--- config.mk ---
export PLATFORM = asap7
export DESIGN_NAME = run_sequencer
export DESIGN_NICKNAME = d
export VERILOG_FILES = /design/src/rtl/run_seq_pkg.sv /design/src/rtl/run_watchdog.sv /design/src/rtl/run_sequencer.sv
export SDC_FILE = /design/constraint.sdc
export NUM_CORES = 1
export LEC_CHECK = 0
export ABC_CLOCK_PERIOD_IN_PS = 430
export BUFFER_PORTS_ARGS = -buffer_cell BUFx2_ASAP7_75t_R
export CAP_MARGIN = 10
export CORE_AREA = 1 1 11.4 11.6
export CORNER = BC
export DETAILED_ROUTE_END_ITERATION = 7
export DIE_AREA = 0 0 12.4 12.6
export PLACE_DENSITY_LB_ADDON = 0.12
export SLEW_MARGIN = 5
export SYNTH_ARGS = -nofsm -noshare
export SYNTH_HDL_FRONTEND = slang
export SYNTH_SLANG_ARGS = --single-unit
--- constraint.sdc ---
# times in ps, capacitances in fF
create_clock -name clk -period 430 [get_ports clk]
set_input_delay 129 -clock clk [delete_from_list [all_inputs] [get_ports clk]]
set_output_delay 129 -clock clk [all_outputs]
set_load 3 [all_outputs]
--- src/rtl/run_seq_pkg.sv ---
// Shared types for the run sequencer: FSM state encoding and byte type.
package run_seq_pkg;

  localparam int AW_DEF = 8;

  typedef logic [7:0] byte_t;

  typedef enum logic [2:0] {
    S_IDLE  = 3'd0,
    S_LOAD  = 3'd1,
    S_START = 3'd2,
    S_RUN   = 3'd3,
    S_DRAIN = 3'd4
  } state_e;

endpackage

--- src/rtl/run_watchdog.sv ---
// RUN-cycle watchdog. The counter reads 1 on the first enabled cycle and
// expired is raised on the cycle it reaches TIMEOUT.
module run_watchdog #(
  parameter int TIMEOUT = 4096
) (
  input  logic clk,
  input  logic reset,
  input  logic clear_i,
  input  logic en_i,
  output logic expired_o
);

  localparam int CW = $clog2(TIMEOUT + 1);

  logic [CW-1:0] cnt_q, cnt_d;

  // Next count: reload to 1 while cleared so the first RUN cycle counts as 1;
  // saturate at TIMEOUT.
  always_comb begin
    cnt_d = cnt_q;
    if (clear_i)
      cnt_d = CW'(1);
    else if (en_i && (cnt_q != CW'(TIMEOUT)))
      cnt_d = cnt_q + CW'(1);
  end

  // Counter register.
  always_ff @(posedge clk or negedge reset) begin
    if (!reset) cnt_q <= '0;
    else        cnt_q <= cnt_d;
  end

  assign expired_o = en_i && (cnt_q == CW'(TIMEOUT));

endmodule

--- src/rtl/run_sequencer.sv ---
// Host-side sequencer: preloads core data memory from a byte stream, kicks the
// core, supervises the run with a watchdog, then streams out a result window.
module run_sequencer
  import run_seq_pkg::*;
#(
  parameter int          AW       = AW_DEF,
  parameter logic [AW-1:0] RES_BASE = AW'(64),
  parameter int          RES_LEN  = 16,
  parameter int          TIMEOUT  = 4096
) (
  input  logic          clk,
  input  logic          reset,
  input  logic          start,
  input  logic [AW:0]   load_len,
  input  logic [AW-1:0] load_base,
  input  logic          in_valid,
  output logic          in_ready,
  input  byte_t         in_data,
  output logic          out_valid,
  input  logic          out_ready,
  output byte_t         out_data,
  output logic          busy,
  output logic          timeout_err,
  output logic          proc_reset,
  output logic          proc_req,
  input  logic          proc_done,
  output logic          mem_sel,
  output logic          mem_wr_en,
  output logic [AW-1:0] mem_addr,
  output byte_t         mem_wdata,
  input  byte_t         mem_rdata
);

  state_e        state_q, state_d;
  logic [AW:0]   len_q;
  logic [AW-1:0] base_q;
  logic [AW:0]   cnt_q;
  logic [AW:0]   idx_q;
  logic          terr_q;

  logic start_acc, load_beat, last_load, drain_beat, last_drain;
  logic wd_expired, run_abort;

  assign start_acc  = (state_q == S_IDLE) && start;
  assign load_beat  = (state_q == S_LOAD) && in_valid;
  assign last_load  = (cnt_q + (AW+1)'(1)) == len_q;
  assign drain_beat = (state_q == S_DRAIN) && out_ready;
  assign last_drain = idx_q == (AW+1)'(RES_LEN - 1);
  // A done seen on the expiry cycle takes priority over the abort.
  assign run_abort  = (state_q == S_RUN) && wd_expired && !proc_done;

  run_watchdog #(.TIMEOUT(TIMEOUT)) u_wd (
    .clk       (clk),
    .reset     (reset),
    .clear_i   (state_q != S_RUN),
    .en_i      (state_q == S_RUN),
    .expired_o (wd_expired)
  );

  // State register.
  always_ff @(posedge clk or negedge reset) begin
    if (!reset) state_q <= S_IDLE;
    else        state_q <= state_d;
  end

  // Next-state logic.
  always_comb begin
    state_d = state_q;
    case (state_q)
      S_IDLE:  if (start) state_d = (load_len != '0) ? S_LOAD : S_START;
      S_LOAD:  if (load_beat && last_load) state_d = S_START;
      S_START: state_d = S_RUN;
      S_RUN:   if (proc_done || wd_expired) state_d = S_DRAIN;
      S_DRAIN: if (drain_beat && last_drain) state_d = S_IDLE;
      default: state_d = S_IDLE;
    endcase
  end

  // Job capture, load counter, drain index and sticky timeout flag.
  always_ff @(posedge clk or negedge reset) begin
    if (!reset) begin
      len_q  <= '0;
      base_q <= '0;
      cnt_q  <= '0;
      idx_q  <= '0;
      terr_q <= 1'b0;
    end else if (start_acc) begin
      len_q  <= load_len;
      base_q <= load_base;
      cnt_q  <= '0;
      idx_q  <= '0;
      terr_q <= 1'b0;
    end else begin
      if (load_beat)  cnt_q  <= cnt_q + (AW+1)'(1);
      if (drain_beat) idx_q  <= idx_q + (AW+1)'(1);
      if (run_abort)  terr_q <= 1'b1;
    end
  end

  // Output decode from registered state; write enable and read data pass through.
  always_comb begin
    busy       = (state_q != S_IDLE);
    proc_reset = 1'b1;
    proc_req   = 1'b0;
    mem_sel    = 1'b1;
    in_ready   = 1'b0;
    out_valid  = 1'b0;
    mem_wr_en  = 1'b0;
    mem_addr   = '0;
    case (state_q)
      S_LOAD: begin
        in_ready  = 1'b1;
        mem_wr_en = in_valid;
        mem_addr  = base_q + cnt_q[AW-1:0];
      end
      S_START: begin
        proc_reset = 1'b0;
        proc_req   = 1'b1;
        mem_sel    = 1'b0;
      end
      S_RUN: begin
        proc_reset = 1'b0;
        mem_sel    = 1'b0;
      end
      S_DRAIN: begin
        out_valid = 1'b1;
        mem_addr  = RES_BASE + idx_q[AW-1:0];
      end
      default: ;
    endcase
  end

  assign mem_wdata   = in_data;
  assign out_data    = mem_rdata;
  assign timeout_err = terr_q;

endmodule

==> results.cfg, run 1 <==
[final_layout]
nets = 446
antenna_cells = 0
layout_common_cells = DFFASRHQNx1, TIEHIx1, BUFx2
num-fill-cells = 617
final_cell_area_um2 = 53.2
area_growth_pct = 12.4
utilization_pct = 50.0
drive_above_1_share_pct = 29.4

[logic_synthesis]
yosysUniqueCellTypes = 36
syn_avg_cell_area_um2 = 0.141
ys_seq_elements = 52
synthesis.area_um2 = 47.4
netlist_instances = 335
ys_seq_area_share_pct = 41.6
yosys_warnings = 1

[place]
portBuffers = 38
place.gp.congestion = 0.531
dpl.hpwl_um = 702
dpl-instance-area_um2 = 52.4

[clock_tree]
ctsLongestPathBuffers = 2
clockRootBuffer = BUFx2
h-tree-depth = 2
clk_latency_ps = 44
clock_sinks = 52
cts.clk_slew.worst_paths_ps = 36
ctsHoldBuffers = 0
cts_buffers = 5
cts_tree = built

[floorplanning]
fp.dieW_um = 12.4
ios = 71
start_util_pct = 44.5
dieArea_um2 = 156
rows = 38
fp.dieH_um = 12.6
core_region_area_um2 = 106

[route]
drc = 0
drt-initial-drc-count = 82
vias = 3216
drtPass1Iterations = 3
drt_wl_total_um = 933
wl_per_cell_um = 1.94
routed_via_density = 6.69
ant_nets = 0

[worst_setup_path]
cp.required_ps = 301
crit_type = flip-flop to primary output
cp_max_fo = 2
r2r_slack_ps = 125
startpoint_type = flip-flop
crit_arrival_ps = 300
cp-end-kind = primary output

[timing]
drv_slew = 0
fin_crit_ps = 429
hold_slack_ps = 51.9
rsz0062_at_grt = true
fin_worst_skew_ps = 5.12
fmax_mhz = 2330
report.final.hold_viol_count = 0
finalCritPeriodShare_pct = 99.8
setup_viol = 0
slew_headroom_pct = 39.8
worstMarginPinSlew_ps = 193

[global_routing]
grt_pass1_vias = 2917
grt_usage_pct = 7.33
grt_max_degree = 53
grt_pass1_wl_um = 1460
grt_overflow = 0

[hold_path]
hold_path.class = flip-flop to flip-flop

[pwr]
p_per_area_mw_per_mm2 = 17500
p_total_uw = 930
peakVddDrop_v = 0.00601
p_leak_nw = 26.2

[outcome]
status = finished clean

[flow_run]
max_cap_violations = 0
report_power, final:
group | total (mW) | switching [mW] | leakage (nW) | internal, mW
Clock | 0.0904 | 0.0594 | 0.478 | 0.0310
Combinational | 0.536 | 0.247 | 20.1 | 0.290
Sequential | 0.303 | 0.0779 | 5.58 | 0.225
kinds of logic (layout without fill, tap and decap cells):
logic type / Yosys count / after routing / share of synthesized area (%)
and+or+nand+nor: 122 / 122 / 23.5
AOI/OAI and AO/OA: 65 / 65 / 14.2
buffers and inverters: 57 / 76 / 7.82
DFF: 52 / 52 / 41.6
xor gates and xnor gates: 29 / 29 / 9.85
adders and majority gates: 9 / 9 / 2.95
other: 1 / 52 / 0.0923
routing by layer:
metal	vias to the layer above	wire length [um]	track usage, %
M6	0	0	0
M5	0	32	2.28
M2	1823	412	18.8
M7	-	0	0
M3	141	416	12.8
M4	50	72	2.56
M1	1202	-	-
cells in the mapped netlist:
cell         number  area [um^2]
AND4x1            2        0.204
OR2x2             9        0.787
AO22x1            1        0.131
OR4x1             7        0.714
NOR3x1            1        0.160
OA211x2           2        0.233
NOR2x1           20         1.75
OA21x2            6        0.612
AND5x1            4        0.467
OA22x2            1        0.146
XNOR2x2          17         2.73
MAJx2             6        0.787
OAI21x1           7        0.816
INVx2             1       0.0583
AOI21x1           2        0.233
TIEHIx1           1       0.0437
XOR2x2           11         1.76
INVx6             1        0.117
INVx1            23         1.01
AO32x1            8        0.933
BUFx6f            2        0.292
AO21x1           33         2.89
NAND2x1          22         1.92
XNOR2x1           1        0.175
BUFx3             2        0.175
NAND2x2           1        0.146
BUFx2            27         1.97
AND3x1           28         2.45
OAI22x1           4        0.583
OR5x1             3        0.350
AO32x2            1        0.131
FAx1              3        0.612
INVx4             1       0.0875
OR3x1            13         1.14
DFFASRHQNx1      52         19.7
AND2x2           12         1.05
final timing paths:
| kind | from | end | depth (start not counted) |
|---|---|---|---|
| worst min-delay path | timeout_err | timeout_err | 2 |
| worst min register to register | timeout_err | timeout_err | 2 |
| worst max-delay path | base_q[0] | mem_addr[7] | 10 |
| max in group asynchronous | reset | state_q[2] | 1 |
| min in group asynchronous | reset | idx_q[4] | 1 |
| worst max register to register | state_q[2] | state_q[1] | 9 |
flip-flops by register name, summed over array words and instances (netlist names):
name / count
u_wd.cnt_q: 13
cnt_q: 9
idx_q: 9
len_q: 9
base_q: 8
state_q: 3
timeout_err: 1
metrics by stage:
| step | cells | TNS, ps | worst slack (ps) |
|---|---|---|---|
| 2_1_floorplan | 386 | 0 | 42.6 |
| 3_3_place_gp | 472 | 0 | 42.8 |
| 3_5_place_dp | 472 | 0 | 42.0 |
| 4_1_cts | 481 | 0 | 0.0629 |
| 5_1_grt | 481 | -14.5 | -9.82 |
| 6_report | 481 | 0 | 0.790 |
final cells by class:
class | instances | area [um^2] | area share (%)
tap | 76 | 2.22 | 4.16
clock buffer | 7 | 0.612 | 1.15
timing repair buffer | 42 | 3.15 | 5.92
multi-input combinational | 225 | 23.9 | 44.9
clock inverter | 1 | 0.0875 | 0.164
sequential | 52 | 19.7 | 37.0
tie | 52 | 2.27 | 4.27
inverter | 26 | 1.27 | 2.38
worst max-delay path, cell delays in order (launching register included):
cell and delay [ps]:
DFFASRHQNx1 47, OR2x2 21, FAx1 22, FAx1 23, MAJx2 25, MAJx2 22, MAJx2 21, MAJx2 20
XNOR2x2 19, AO32x1 21, BUFx3 15
what timing repair did:
action	in CTS	in global routing
pin swaps	1	0
hold endpoints to repair	0	0
setup buffers	1	0
endpoints found under the setup margin	2	2
gates resized for setup	1	1
No activity file was read; power rests on OpenSTA's default activity.
==> run 2: changes to the inputs <==
--- a/config.mk
+++ b/config.mk
@@ -7,3 +7,3 @@
 export LEC_CHECK = 0
-export ABC_CLOCK_PERIOD_IN_PS = 430
+export ABC_CLOCK_PERIOD_IN_PS = 450
 export BUFFER_PORTS_ARGS = -buffer_cell BUFx2_ASAP7_75t_R
==> constraint.sdc (replaced) <==
# times in ps, capacitances in fF
create_clock -name clk -period 450 [get_ports clk]
set_input_delay 135 -clock clk [delete_from_list [all_inputs] [get_ports clk]]
set_output_delay 135 -clock clk [all_outputs]
set_load 0.5 [all_outputs]
==> results.cfg, run 2 (synthesized netlist as in run 1, its figures left out) <==
[outcome]
status = finished clean

[final_layout]
registers.top_by_ff_count = u_wd.cnt_q
largest_register_ffs = 13
antenna_cells = 0
nets = 446
area_growth_pct = 11.8
drive_above_1_share_pct = 29.0
multiInputGateArea_um2 = 23.9
ff_latch_area_um2 = 19.7
num-fill-cells = 593
layout_common_cells = DFFASRHQNx1, TIEHIx1, BUFx2

[global_routing]
grt_overflow = 0
grt_pass1_wl_um = 1450
grt_usage_pct = 7.28
grt_max_degree = 53
grt_pass1_vias = 2888

[clock_tree]
ctsHoldBuffers = 0
cts_tree = built
clock_sinks = 52
ctsLongestPathBuffers = 2
cts_buffers = 5
h-tree-depth = 2
cts.clk_slew.worst_paths_ps = 32
clockRootBuffer = BUFx2
clk_latency_ps = 43

[route]
routed_via_density = 6.54
dr_wl_m4_um = 76
drtPass1Iterations = 3
drt-initial-drc-count = 86
wl_per_cell_um = 1.91
ant_nets = 0
drc = 0
drt_wl_total_um = 916
m3_length_um = 411
vias = 3135
wirelength_m2_um = 399

[place]
place.gp.congestion = 0.549
dpl_worst_slack_ps = 52.0
dpl.hpwl_um = 699
portBuffers = 38

[pwr]
p_total_uw = 844
p_seq_share_pct = 34.3
peakVddDrop_v = 0.00623
pwr-share-comb_pct = 57.5
intPower_uw = 507
clkPwrFrac_pct = 8.2
p_switching_uw = 337
p_per_area_mw_per_mm2 = 15900
switching_share_pct = 39.9
p_leak_nw = 25.9

[floorplanning]
fp.dieW_um = 12.4
ios = 71
rows = 38
dieArea_um2 = 156
fp.dieH_um = 12.6
start_util_pct = 44.5
core_region_area_um2 = 106

[worst_setup_path]
r2r_start = state_q[2]
crit_type = flip-flop to primary output
crit_top_cell = MAJx2
cpPeakStageDelay_ps = 50
cp_cell_sequence = OR2x2, FAx1, FAx1, MAJx2, MAJx2, MAJx2, MAJx2, XNOR2x2, AO32x1, BUFx2
crit_arrival_ps = 300
cp_max_fo = 3
startpoint_type = flip-flop
cp-end-kind = primary output
slowest_stage = DFFASRHQNx1
r2r_slack_ps = 145
r2r_end = state_q[1]
cp.required_ps = 315
r2r_cells = 9

[hold_path]
hold_path.class = flip-flop to flip-flop
hold_end = timeout_err
min-delay-start = timeout_err
whs_path_depth = 2

[timing]
drv_slew = 0
report.final.hold_viol_count = 0
setup_tns_ps = 0
rsz0062_at_grt = false
finalCritPeriodShare_pct = 96.7
fmax_mhz = 2300
fin_crit_ps = 435
worstMarginPinSlew_ps = 178
slew_headroom_pct = 44.4
setup_viol = 0
setup_slack_ps = 14.7
fin_worst_skew_ps = 3.93

[flow_run]
max_cap_violations = 0
run 2: worst max-delay path by stage:
stage / endpoint / from / cells past startpoint
after detailed placement: mem_addr[7] / cnt_q[1] / 9
final: mem_addr[7] / base_q[0] / 10
after global routing: mem_addr[7] / base_q[0] / 10
after CTS: mem_addr[7] / cnt_q[1] / 9
after floorplan: mem_addr[7] / cnt_q[0] / 10
after global placement: mem_addr[7] / cnt_q[1] / 9
run 2: per-stage QoR:
stage	cell area, um^2	hold WS [ps]	utilization [%]	std cells
after floorplan	49.6	47.5	-	386
after global placement	52.2	50.3	49.1	470
after detailed placement	52.2	50.5	49.1	470
after CTS	52.7	51.2	49.5	476
after global routing	52.9	52.4	49.8	479
final	52.9	50.7	49.8	479
run 2: routing by layer:
layer,vias to the layer above,share of wire (%),GRT usage [%]
M3,134,45,12.9
M2,1759,44,18.5
M5,0,3.1,1.91
M6,0,0,0
M4,42,8.3,2.75
M1,1200,-,-
M7,-,0,0
run 2: final cells by class:
class	instances	share of cell area, %
Clock buffer	5	0.689
Clock inverter	1	0.138
Inverter	26	2.40
Multi-Input combinational cell	225	45.2
Sequential cell	52	37.2
Tap cell	76	4.19
Tie cell	52	4.30
Timing Repair Buffer	42	5.89
run 2: timing repair:
| item | CTS | global route |
|---|---|---|
| setup endpoints to repair | 0 | 2 |
| setup buffers | 0 | 3 |
| resized for setup | 0 | 0 |
run 2: worst max-delay path, delay by kind of cell, from the launching register on:
| family | cells | cell delay [ps] |
|---|---|---|
| XOR/XNOR | 1 | 19 |
| adder cells (fa/ha/maj) | 6 | 133 |
| AO/OA/AOI/OAI | 1 | 21 |
| buffers and inverters | 1 | 13 |
| AND/OR/NAND/NOR | 1 | 22 |
| flip-flops | 1 | 50 |
run 2: power by group through the flow:
stage	registers [mW]	logic, mW	clock network [mW]
6_report	0.290	0.485	0.0693
5_1_grt	0.296	0.508	0.0751
4_1_cts	0.293	0.477	0.0708
3_5_place_dp	0.298	0.475	0
3_3_place_gp	0.297	0.474	0
2_1_floorplan	0.272	0.441	0
==> run 3: changes to the inputs <==
Settings changed: CORE_AREA 1 1 11.4 11.6 to 1 1 11 11.2, DIE_AREA 0 0 12.4 12.6 to 0 0 12 12.2.
==> results.cfg, run 3 (synthesized netlist as in run 1, its figures left out) <==
[floorplanning]
fp.dieH_um = 12.2
rows = 37
ios = 71
fp.dieW_um = 12
core_region_area_um2 = 99.3
start_util_pct = 47.7
dieArea_um2 = 146

[outcome]
status = finished clean

[final_layout]
drive_above_1_share_pct = 29.2
final_cell_area_um2 = 53.1
largest_register_ffs = 13
registers.top_by_ff_count = u_wd.cnt_q
num-fill-cells = 578
antenna_cells = 0
ff_latch_area_um2 = 19.7
multiInputGateArea_um2 = 23.9
area_growth_pct = 12.0
nets = 445
layout_common_cells = DFFASRHQNx1, TIEHIx1, BUFx2
utilization_pct = 53.5

[timing]
setup_viol = 0
fin_worst_skew_ps = 4.49
drv_slew = 0
setup_slack_ps = 11.4
fin_crit_ps = 439
report.final.hold_viol_count = 0
finalCritPeriodShare_pct = 97.5
hold_slack_ps = 51.5
fmax_mhz = 2280
slew_headroom_pct = 40.5
worstMarginPinSlew_ps = 191

[global_routing]
gr-usage-m2_pct = 19.3
grt_use_m3_pct = 14.1
grt_pass1_wl_um = 1460
grt_max_degree = 53
use_m4_pct = 2.57
grt_overflow = 0
grt_pass1_vias = 2948
top_usage_layer = M2
grt_usage_pct = 7.66

[hold_path]
hold_path.class = flip-flop to flip-flop

[route]
m3_length_um = 407
dr_wl_m4_um = 90
vias = 3240
drtPass1Iterations = 3
wl_per_cell_um = 1.92
ant_nets = 0
drc = 0
drt-initial-drc-count = 67
drt_wl_total_um = 920
routed_via_density = 6.78
wirelength_m2_um = 400

[clock_tree]
cts_resized = 0
h-tree-depth = 2
clockRootBuffer = BUFx2
clk_latency_ps = 44
ctsHoldBuffers = 0
cts_buffers = 5
clock_sinks = 52
ctsLongestPathBuffers = 2
cts.clk_slew.worst_paths_ps = 34
cts_tree = built

[place]
dpl.hpwl_um = 688
portBuffers = 38
dpl_worst_slack_ps = 52.8
dpl-instance-area_um2 = 52.2
place.gp.congestion = 0.530

[pwr]
p_leak_nw = 26.1
p_per_area_mw_per_mm2 = 16200
p_total_uw = 858
peakVddDrop_v = 0.00485

[worst_setup_path]
cp_max_fo = 3
cp.required_ps = 315
startpoint_type = flip-flop
crit_arrival_ps = 304
crit_type = flip-flop to primary output
cp-end-kind = primary output

[flow_run]
max_cap_violations = 0
## run 3: cell count changes in the layout (fill, tap and decap cells not counted), sizes merged
cell	previous run	this run
BUF	47	48
## run 3: worst paths after layout
kind                             startpoint           to  slack (ps)  cells after the start
worst max-delay path              base_q[0]  mem_addr[7]          11                     10
worst min-delay path            timeout_err  timeout_err          51                      2
worst max register to register   state_q[2]   state_q[1]         144                      9
worst min register to register  timeout_err  timeout_err          51                      2
max in group asynchronous             reset     idx_q[7]         289                      1
min in group asynchronous             reset     cnt_q[4]         118                      1
## run 3: cell type report
cell class | instances | area share [%]
clock buffer | 7 | 1.15
clock inverter | 1 | 0.165
inverter | 26 | 2.39
multi-input combinational | 225 | 45.1
sequential | 52 | 37.2
tap | 74 | 4.07
tie | 52 | 4.29
timing repair buffer | 41 | 5.72
## run 3: what timing repair did
item,CTS,global route
setup endpoints to repair,0,2
hold endpoints to repair,0,0
setup buffers,0,2
## run 3: metrics by stage
step           TNS, ps  instances
2_1_floorplan        0        386
3_3_place_gp         0        468
3_5_place_dp         0        468
4_1_cts              0        476
5_1_grt         -0.273        478
6_report             0        478
## run 3: where the power goes
group	switching, mW	internal, mW	total [mW]
Sequential	0.0751	0.215	0.290
Clock	0.0551	0.0296	0.0846
Combinational	0.209	0.274	0.483
Total	0.340	0.518	0.858
## run 3: critical path, stage by stage, from the launching register on
cell	delay, ps
DFFASRHQNx1	52
OR2x2	22
FAx1	20
FAx1	25
MAJx2	25
MAJx2	22
MAJx2	21
MAJx2	20
XNOR2x2	19
AO32x1	21
BUFx2	13
## run 3: metal layers
layer  share of wire [%]  up-vias
M2                    43     1829
M3                    44      172
M5                   2.3        2
M4                   9.8       37
M1                     -     1200
M6                     0        0
M7                     0        -
